### src/rtl/mem_write_ctrl.sv
// CPU write-path controller: GPIO writes go out as a registered one-cycle strobe,
// SDRAM writes are posted into a small FIFO and drained over a req/ack handshake.
module mem_write_ctrl #(
    parameter int unsigned DATA_WIDTH = 32,
    parameter int unsigned ADDR_WIDTH = 32,
    parameter int unsigned FIFO_DEPTH = 4
) (
    input  logic                  clk,
    input  logic                  rst,
    input  logic                  wr_en,
    input  logic [ADDR_WIDTH-1:0] wr_address,
    input  logic [DATA_WIDTH-1:0] wr_data,
    output logic                  wr_stall,
    output logic                  we_gpio,
    output logic [DATA_WIDTH-1:0] wr_data_gpio,
    output logic                  sdram_wr_req,
    output logic [ADDR_WIDTH-1:0] sdram_wr_addr,
    output logic [DATA_WIDTH-1:0] sdram_wr_data,
    input  logic                  sdram_wr_ack,
    output logic                  wr_pending
);

    localparam int unsigned PtrW = $clog2(FIFO_DEPTH);
    localparam logic [PtrW:0]   FullCount = (PtrW + 1)'(FIFO_DEPTH);
    localparam logic [PtrW:0]   CountOne  = (PtrW + 1)'(1);
    localparam logic [PtrW-1:0] PtrOne    = PtrW'(1);

    typedef enum logic {StIdle, StReq} state_e;

    state_e state_q, state_d;

    logic [ADDR_WIDTH-1:0] addr_mem [FIFO_DEPTH];
    logic [DATA_WIDTH-1:0] data_mem [FIFO_DEPTH];
    logic [PtrW-1:0]       wr_ptr_q, rd_ptr_q;
    logic [PtrW:0]         count_q, count_d;

    logic gpio_hit, sdram_hit, fifo_full, fifo_empty, push, pop;

    assign gpio_hit   = wr_address[ADDR_WIDTH-1];
    assign sdram_hit  = ~gpio_hit;
    assign fifo_full  = (count_q == FullCount);
    assign fifo_empty = (count_q == '0);

    // No bypass: a full FIFO stalls even if the head pops this cycle.
    assign wr_stall = wr_en & sdram_hit & fifo_full;
    assign push     = wr_en & sdram_hit & ~fifo_full;
    assign pop      = (state_q == StReq) & sdram_wr_ack;

    always_comb begin
        count_d = count_q;
        unique case ({push, pop})
            2'b10:   count_d = count_q + CountOne;
            2'b01:   count_d = count_q - CountOne;
            default: count_d = count_q;
        endcase
    end

    // Next state looks at the post-edge count so a fresh push raises req one cycle later
    // and a push coinciding with the last pop keeps req high.
    always_comb begin
        state_d      = state_q;
        sdram_wr_req = 1'b0;
        unique case (state_q)
            StIdle: begin
                if (count_d != '0) state_d = StReq;
            end
            StReq: begin
                sdram_wr_req = 1'b1;
                if (pop && count_d == '0) state_d = StIdle;
            end
            default: state_d = StIdle;
        endcase
    end

    always_ff @(posedge clk) begin
        if (rst) begin
            state_q      <= StIdle;
            wr_ptr_q     <= '0;
            rd_ptr_q     <= '0;
            count_q      <= '0;
            we_gpio      <= 1'b0;
            wr_data_gpio <= '0;
        end else begin
            state_q      <= state_d;
            count_q      <= count_d;
            we_gpio      <= wr_en & gpio_hit;
            wr_data_gpio <= (wr_en & gpio_hit) ? wr_data : '0;
            if (push) wr_ptr_q <= wr_ptr_q + PtrOne;
            if (pop)  rd_ptr_q <= rd_ptr_q + PtrOne;
        end
    end

    always_ff @(posedge clk) begin
        if (push) begin
            addr_mem[wr_ptr_q] <= wr_address;
            data_mem[wr_ptr_q] <= wr_data;
        end
    end

    // Storage is not reset, so gate the head to keep outputs defined when empty.
    assign sdram_wr_addr = fifo_empty ? '0 : addr_mem[rd_ptr_q];
    assign sdram_wr_data = fifo_empty ? '0 : data_mem[rd_ptr_q];
    assign wr_pending    = ~fifo_empty | sdram_wr_req;

endmodule

### config.mk
export PLATFORM = ihp-sg13g2
export DESIGN_NAME = mem_write_ctrl
export DESIGN_NICKNAME = d
export VERILOG_FILES = /design/src/rtl/mem_write_ctrl.sv
export SDC_FILE = /design/constraint.sdc
export NUM_CORES = 1
export LEC_CHECK = 0
export ABC_CLOCK_PERIOD_IN_PS = 2200
export BUFFER_PORTS_ARGS = -buffer_cell sg13g2_buf_4
export CAP_MARGIN = 20
export CORE_MARGIN = 20
export CORE_UTILIZATION = 60
export DETAILED_ROUTE_END_ITERATION = 10
export GPL_ROUTABILITY_DRIVEN = 0
export PLACE_DENSITY = 0.9
export RECOVER_POWER = 100
export SLEW_MARGIN = 20
export SYNTH_ARGS = -nofsm -noshare
export SYNTH_HDL_FRONTEND = slang
export SYNTH_SLANG_ARGS = --single-unit
export TNS_END_PERCENT = 30
### constraint.sdc
create_clock -name clk -period 2.2 [get_ports clk]
set_input_delay 0.22 -clock clk [delete_from_list [all_inputs] [get_ports clk]]
set_output_delay 0.22 -clock clk [all_outputs]
set_load 0.05 [all_outputs]
==> results of run 1 <==
Yosys cell counts:
master,number,area (sq um)
dfrbpq_1,299,14600
mux2_1,248,4500
nor2b_1,68,617
mux4_1,64,2440
and2_1,37,336
buf_16,24,1090
buf_1,12,87.1
buf_2,8,72.6
nor2_1,8,58.1
buf_4,6,87.1
buf_8,6,142
mux2_2,4,79.8
and3_1,3,38.1
inv_1,3,16.3
nand2_1,3,21.8
nand3b_1,3,38.1
nor2_2,3,32.7
xnor2_1,3,43.5
a21oi_1,2,18.1
a221oi_1,2,29.0
nand2b_2,2,29.0
nor3_1,2,18.1
o21ai_1,2,18.1
xor2_1,2,29.0
a21oi_2,1,14.5
a22oi_1,1,10.8
and4_1,1,14.5
nand2_2,1,10.9
nand2b_1,1,9.07
nand3_1,1,9.07
nor4_1,1,10.9
or3_1,1,12.7
tiehi,1,7.26
cell usage in the layout, fill, tap and decap left out:
| cell type | netlist | final |
|---|---|---|
| dfrbpq_1 | 299 | 299 |
| tiehi | 1 | 299 |
| mux2_1 | 248 | 248 |
| buf_1 | 12 | 175 |
| buf_4 | 6 | 77 |
| nor2b_1 | 68 | 68 |
| mux4_1 | 64 | 64 |
| buf_16 | 24 | 41 |
| and2_1 | 37 | 37 |
| nor2_1 | 8 | 11 |
| buf_8 | 6 | 10 |
| nand2_1 | 3 | 4 |
| mux2_2 | 4 | 4 |
| inv_1 | 3 | 3 |
| a21oi_1 | 2 | 3 |
| nand3b_1 | 3 | 3 |
| and3_1 | 3 | 3 |
| xnor2_1 | 3 | 3 |
| nand2b_2 | 2 | 2 |
| xor2_1 | 2 | 2 |
| a221oi_1 | 2 | 2 |
| o21ai_1 | 2 | 2 |
| buf_2 | 8 | 2 |
| nor3_2 | 0 | 1 |
| nor4_1 | 1 | 1 |
| nand3_1 | 1 | 1 |
| nand2b_1 | 1 | 1 |
| or3_1 | 1 | 1 |
| a22oi_1 | 1 | 1 |
| and4_1 | 1 | 1 |
| nor3_1 | 2 | 1 |
sequential cells by signal, summed over array words and instances, names as in the netlist, named ones only:
name / count
wr_ptr_q: 2
data_mem: 128
rd_ptr_q: 2
wr_data_gpio: 32
count_q: 3
addr_mem: 128
state_q: 1
we_gpio: 1
worst min-delay path by stage:
stage / endpoint / slack (ns) / depth (start not counted)
CTS: wr_data_gpio[24] / 0.05 / 2
detailed placement: addr_mem[1][31] / 0.28 / 1
finish: wr_data_gpio[15] / 0.08 / 2
floorplan: addr_mem[2][31] / 0.25 / 1
global route: wr_data_gpio[24] / 0.04 / 2
global placement: addr_mem[0][31] / 0.27 / 1
critical path, cell delays in order (launching register included):
cell      delay [ns]
dfrbpq_1        0.33
buf_1           0.21
buf_1           0.31
mux4_1          0.33
nor2b_1         0.09
buf_1           0.19
per-stage QoR:
step	util	hold WS [ns]	setup WS, ns	std cells	instance area (sq um)
4_1_cts	0.767	0.0543	0.120	1370	30500
6_report	0.749	0.0794	0.222	1370	29800
3_5_place_dp	0.715	0.276	0.489	1320	28400
2_1_floorplan	-	0.254	0.935	1121	26700
3_3_place_gp	0.715	0.265	0.494	1320	28400
5_1_grt	0.749	0.0411	0.0890	1370	29800
power by group through the flow:
stage               logic, mW  registers (mW)  clock network [mW]
detailed placement       4.77            9.87                   0
global route             4.69            9.92                4.76
global placement         4.70            9.80                   0
floorplan                3.54            9.67                   0
CTS                      4.82            9.82                4.57
finish                   4.39            9.81                4.55
cells by family (layout without fill, tap and decap cells):
family,count (synthesis),in the layout,share of synthesized area
multiplexers,316,316,0.285
flip-flops,299,299,0.596
AND/OR/NAND/NOR,135,135,0.0511
buffers and inverters,59,308,0.0607
AO/OA/AOI/OAI,8,8,0.00369
XOR/XNOR,5,5,0.00295
other,1,299,0.000295
routing by layer:
layer | vias to the layer above | share of wire | wire length [um]
Metal5 | - | 0.00041 | 17
Metal4 | 3 | 0.021 | 884
Metal3 | 86 | 0.40 | 16900
Metal2 | 3397 | 0.57 | 23900
Metal1 | 4095 | - | -
area by class of cell:
type,instances,area (sq um)
fillers,1537,9960
inverters,3,16.3
flip-flops and latches,299,14600
clock buffers,50,2070
multi-input cells,464,8420
repair buffers,255,2430
tie cells,299,2170
==> impl_metrics.ini, run 1 <==
[global_routing]
grt_max_degree = 9
use_metal2 = 0.246
track_usage = 0.0937
grt_pass1_vias = 8457
antenna_found_initial = 0
overflow = 0
grt_pass1_wl_mm = 63.7
use_metal3 = 0.139
grt_util_metal4 = 0.000744
grt.busiest_layer = Metal2

[routing]
drt_iter0_markers = 297
drc = 0
routedWlPerCell_um = 30.4
vias_per_cell = 5.53
vias = 7581
antenna_left = 0
firstDrtPassIters = 4
routed_wl_mm = 41.6

[power]
power_per_cell_area_nw_per_um2 = 630
power_frac_comb = 0.234
finalPower_mw = 18.8
leakage_nw = 853
seqPwrFrac = 0.523
clkPwrFrac = 0.242
power.net_switching_mw = 4.36
swShare = 0.232
p_int_mw = 14.4
ir_drop_v = 0.0140

[timing]
slew_headroom = 0.834
fin_crit_ns = 1.98
skew_ns = 0.00678
hold_violations = 0
fanout_violations = 0
setup_viol = 0
tightest_slew_ns = 0.417
post-route-period-util = 0.899
finalMaxSlewViolations = 0
fin_setup_tns_ns = 0
rsz0062_at_grt = no
max_freq_mhz = 505

[die]
nWellTaps = 0
die_width_um = 242
dieHeight_um = 242
initial_utilization = 0.619
pin_count = 168
row_count = 52
core_area_sq_um = 39700
dieArea_sq_um = 58800

[clock_network]
cts_resized = 0
tritoncts = built
h-tree-depth = 3
root_buffer = buf_8
cts-buffers-inserted = 47
cts.sinks = 299
post-cts-setup-buffer-count = 0
clk_path_buf_depth = 3
cts.clk_slew.worst_paths_ns = 0.03
insertion_delay_ns = 0.31
cts_hold_buf = 0

[job]
maxCapViolations = 0

[min_path]
hold_path.class = primary input to register
min_from = wr_data[15]

[outcome]
status = completed

[logic_synthesis]
ys_seq_elements = 299
yosys_warnings = 1
syn_inst = 823
netlist_area_sq_um = 24600
synth_area_per_cell_sq_um = 29.9
ys_types = 33
seq_area_frac_synth = 0.596

[worst_setup_path]
rr_worst_depth = 7
reg2reg_slack_ns = 0.31
startpoint_type = register
crit_required_ns = 1.98
r2r-end = data_mem[0][23]
arrival_ns = 1.76
crit_fanout = 7
worstSetupEndpoint = sdram_wr_data[7]
r2r_start = count_q[0]
cp-end-kind = primary output
critical_path_class = register to primary output

[layout]
areaGrowthSynthToFinish_pct = 21.0
num-nets-final = 1437
layout-drive-gt1-share = 0.100
n_antenna_cell = 0

[placed_design]
dp.final_hpwl_mm = 32.2
io_buffer_count = 167
Power figures use the tool's default switching activity.
==> inputs of run 2 (changes only) <==
--- a/config.mk
+++ b/config.mk
@@ -9,10 +9,11 @@
 export BUFFER_PORTS_ARGS = -buffer_cell sg13g2_buf_4
 export CAP_MARGIN = 20
 export CORE_MARGIN = 20
-export CORE_UTILIZATION = 60
+export CORE_UTILIZATION = 34
 export DETAILED_ROUTE_END_ITERATION = 10
 export GPL_ROUTABILITY_DRIVEN = 0
-export PLACE_DENSITY = 0.9
+export HOLD_SLACK_MARGIN = 0.12
+export PLACE_DENSITY = 0.57
 export RECOVER_POWER = 100
 export SLEW_MARGIN = 20
 export SYNTH_ARGS = -nofsm -noshare
==> run 2 against run 1 <==
Final area increased by 3.5%. Fmax decreased by 0.13%. First-iteration DRC count decreased by 30%. Wire length increased by 5.5%. Highest routed layer is now Metal4. Worst setup slack got worse by 0.0025 ns. Largest power group unchanged. Power increased by 0.30%. Largest cell class unchanged. Clock power increased by 0.9%. Critical path type unchanged. Flip-flop and latch count unchanged. Core utilization decreased by 32 points. Clock skew decreased by 0.00073 ns.
==> impl_metrics.ini, run 2 (same netlist as run 1, synthesis figures left out) <==
[clock_network]
cts.clk_slew.worst_paths_ns = 0.03
post-cts-setup-buffer-count = 0
tritoncts = built
root_buffer = buf_8
cts-buffers-inserted = 47
h-tree-depth = 3
insertion_delay_ns = 0.31
clk_path_buf_depth = 3
cts.sinks = 299

[power]
p_int_mw = 14.5
seqPwrFrac = 0.519
power.net_switching_mw = 4.35
swShare = 0.231
leakage_nw = 2740
clkPwrFrac = 0.244
power_per_cell_area_nw_per_um2 = 611
ir_drop_v = 0.00568
power_frac_comb = 0.237

[min_path]
hold_path.class = primary input to register

[outcome]
status = completed

[timing]
post-route-period-util = 0.900
finalMaxSlewViolations = 0
max_freq_mhz = 505
rsz0062_at_grt = no
fanout_violations = 0
slew_headroom = 0.775
fin_setup_tns_ns = 0
holdWs_ns = 0.182
setup_viol = 0
tightest_slew_ns = 0.565
fin_crit_ns = 1.98
hold_violations = 0
skew_ns = 0.00605

[layout]
largestRegisters = addr_mem: 128 flops, data_mem: 128 flops, wr_data_gpio: 32 flops
final_cell_mix = 299 x dfrbpq_1, 299 x tiehi, 248 x mux2_1, 153 x buf_1, 74 x buf_4
num-nets-final = 1497
areaGrowthSynthToFinish_pct = 25.2
n_antenna_cell = 0
fin_area_sq_um = 30800
layout-drive-gt1-share = 0.108

[global_routing]
grt_pass1_vias = 8889
grt_util_metal4 = 0
grt_pass1_wl_mm = 66.2
use_metal2 = 0.141
track_usage = 0.0606
use_metal3 = 0.105
overflow = 0
antenna_found_initial = 0
grt_max_degree = 9
grt.busiest_layer = Metal2

[job]
maxCapViolations = 0

[die]
pin_count = 168
core_area_sq_um = 71000
row_count = 70
initial_utilization = 0.346
dieArea_sq_um = 95400
die_width_um = 309
nWellTaps = 0
dieHeight_um = 309

[worst_setup_path]
arrival_ns = 1.76
cp-end-kind = primary output
reg2reg_slack_ns = 0.25
critical_path_class = register to primary output
crit_required_ns = 1.98
crit_fanout = 7
startpoint_type = register

[routing]
drt_iter0_markers = 209
vias_per_cell = 5.32
drc = 0
firstDrtPassIters = 4
routedWlPerCell_um = 30.7
routed_wl_mm = 43.9
vias = 7610
antenna_left = 0

[placed_design]
placed_area_sq_um = 28500
dp.final_hpwl_mm = 32.9
io_buffer_count = 167
==> run 2: power by group through the flow <==
stage          clock network, mW  logic [mW]  registers (mW)
4_1_cts                     4.68        4.97            9.78
3_3_place_gp                   0        4.85            9.83
3_5_place_dp                   0        4.86            9.84
6_report                    4.59        4.46            9.76
2_1_floorplan                  0        3.54            9.67
5_1_grt                     4.86        4.83            9.87
==> run 2: what timing repair did <==
item,4_1_cts,5_1_grt
hold buffers,64,0
hold endpoints to repair,286,0
gates resized for setup,0,0
==> run 2: per-stage QoR <==
stage	cells	setup WS (ns)	power [mW]	util
5_1_grt	1430	0.0372	19.6	0.434
3_3_place_gp	1316	0.582	14.7	0.401
6_report	1430	0.219	18.8	0.434
4_1_cts	1430	0.203	19.4	0.445
3_5_place_dp	1316	0.564	14.7	0.401
2_1_floorplan	1121	0.935	13.2	-
==> run 2: layout make-up <==
cell class                      count  area [sq um]
Clock buffer                       50          2070
Fill cell                        4045         40200
Inverter                            3          16.3
Timing Repair Buffer              315          3460
Sequential cell                   299         14600
Multi-Input combinational cell    464          8420
Tie cell                          299          2170
==> run 2: routing by layer <==
layer	wire, um	share of wire
Metal2	23200	0.53
Metal3	20700	0.47
Metal4	53	0.0012
Metal5	0	0
==> run 2: worst max-delay path, stage by stage, from the launching register on <==
cell      delay, ns
dfrbpq_1       0.28
buf_2          0.24
buf_1          0.38
mux4_1         0.33
nor2b_1        0.08
buf_2          0.15
==> run 2: final timing paths <==
path | start | endpoint | cells after the start
min | sdram_wr_ack | state_q | 4
min reg2reg | addr_mem[2][31] | addr_mem[2][31] | 1
max | register | sdram_wr_addr[5] | 5
max reg2reg | count_q[1] | addr_mem[0][15] | 8
==> inputs of run 3 (changes only) <==
--- a/config.mk
+++ b/config.mk
@@ -5,7 +5,7 @@
 export SDC_FILE = /design/constraint.sdc
 export NUM_CORES = 1
 export LEC_CHECK = 0
-export ABC_CLOCK_PERIOD_IN_PS = 2200
+export ABC_CLOCK_PERIOD_IN_PS = 2300
 export BUFFER_PORTS_ARGS = -buffer_cell sg13g2_buf_4
 export CAP_MARGIN = 20
 export CORE_MARGIN = 20
==> constraint.sdc (replaced) <==
create_clock -name clk -period 2.3 [get_ports clk]
set_input_delay 0.23 -clock clk [delete_from_list [all_inputs] [get_ports clk]]
set_output_delay 0.23 -clock clk [all_outputs]
set_load 0.05 [all_outputs]
==> run 3 against run 2 <==
Sequential power shrank 4.4%. Combinational power shrank 5.4%. Critical endpoint is now sdram_wr_data[4]. Sequential share of layout area grew 0.14 points. Clock skew grew 0.00054 ns. Via count shrank 0.71%. Largest power group unchanged.
==> impl_metrics.ini, run 3 (same netlist as run 1, synthesis figures left out) <==
[clock_network]
root_buffer = buf_8
tritoncts = built
insertion_delay_ns = 0.32
cts.sinks = 299
h-tree-depth = 3
cts-buffers-inserted = 47
clk_path_buf_depth = 3
cts.clk_slew.worst_paths_ns = 0.03
post-cts-setup-buffer-count = 0
cts_resized = 0

[layout]
layout-drive-gt1-share = 0.0894
post-route-util = 0.432
fill_cells = 4098
final_cell_mix = 299 x dfrbpq_1, 299 x tiehi, 248 x mux2_1, 180 x buf_1
fin_area_sq_um = 30700
num-nets-final = 1498
n_antenna_cell = 0
fin_cells = 1431
largestRegisters = addr_mem: 128 flops, data_mem: 128 flops, wr_data_gpio: 32 flops
areaGrowthSynthToFinish_pct = 24.9

[global_routing]
antenna_found_initial = 0
grt_pass1_vias = 8896
track_usage = 0.0599
overflow = 0
grt_max_degree = 9
grt_pass1_wl_mm = 65.7

[routing]
antenna_left = 0
routedWlPerCell_um = 30.1
drt_iter0_markers = 210
drc = 0
firstDrtPassIters = 4
vias_per_cell = 5.28
vias = 7556
routed_wl_mm = 43.1

[timing]
slew_headroom = 0.833
holdWs_ns = 0.186
post-route-period-util = 0.870
finalMaxSlewViolations = 0
fanout_violations = 0
setup_viol = 0
worst_slack_ns = 0.300
fin_setup_tns_ns = 0
skew_ns = 0.00660
tightest_slew_ns = 0.420
rsz0062_at_grt = no
hold_violations = 0
max_freq_mhz = 500
fin_crit_ns = 2.00

[placed_design]
dp_cells = 1317
io_buffer_count = 167
placed_area_sq_um = 28300
dp.final_hpwl_mm = 32.3
dp_slack_ns = 0.602

[min_path]
hold_path.class = primary input to register

[worst_setup_path]
arrival_ns = 1.77
crit_required_ns = 2.07
startpoint_type = register
critical_path_class = register to primary output
cp-end-kind = primary output
crit_fanout = 8

[job]
maxCapViolations = 0

[die]
die_width_um = 309
row_count = 70
pin_count = 168
core_area_sq_um = 71000
nWellTaps = 0
initial_utilization = 0.346
dieHeight_um = 309
dieArea_sq_um = 95400

[outcome]
status = completed

[power]
leakage_nw = 2730
ir_drop_v = 0.00832
finalPower_mw = 17.9
power_per_cell_area_nw_per_um2 = 585
==> run 3: cell types whose count changed in the layout (fill, tap and decap cells not counted), sizes merged <==
cell	delta
buf	+1
==> run 3: layout make-up <==
cell class / count / area [sq um] / share of cell area
timing repair buffer: 316 / 3370 / 0.110
tie: 299 / 2170 / 0.0707
inverter: 3 / 16.3 / 0.000532
clock buffer: 50 / 2070 / 0.0675
multi-input combinational: 464 / 8420 / 0.274
sequential: 299 / 14600 / 0.477
==> run 3: path summary, 6_finish.rpt <==
kind	slack, ns	cells after the start	to	start
setup / recovery	0.30	5	sdram_wr_data[4]	register
hold / removal	0.19	4	state_q	sdram_wr_ack
setup reg to reg	0.37	7	data_mem[1][17]	count_q[0]
hold reg to reg	0.28	1	addr_mem[2][31]	addr_mem[2][31]
==> run 3: per-layer routing <==
layer | global-route usage | routed length (um) | vias up | share of wire
Metal3 | 0.106 | 20900 | 18 | 0.49
Metal5 | 0 | 0 | - | 0
Metal4 | 0.0000897 | 52 | 0 | 0.0012
Metal1 | - | - | 4205 | -
Metal2 | 0.136 | 22200 | 3333 | 0.51
==> run 3: critical path, cell delays in order, from the launching register on <==
cell and delay [ns]:
dfrbpq_1 0.18, buf_1 0.23, buf_1 0.41, mux4_1 0.35, nor2b_1 0.09, buf_1 0.19
==> run 3: repair_timing <==
| item | in CTS | in global routing |
|---|---|---|
| hold buffers | 64 | 0 |
| hold endpoints to repair | 282 | 0 |
| endpoints found under the setup margin | 0 | 0 |
==> run 3: report_power, final <==
group	switching [mW]	total [mW]	internal, mW
registers	0.453	9.33	8.87
logic	2.19	4.22	2.03
clock network	1.53	4.40	2.87
total	4.17	17.9	13.8
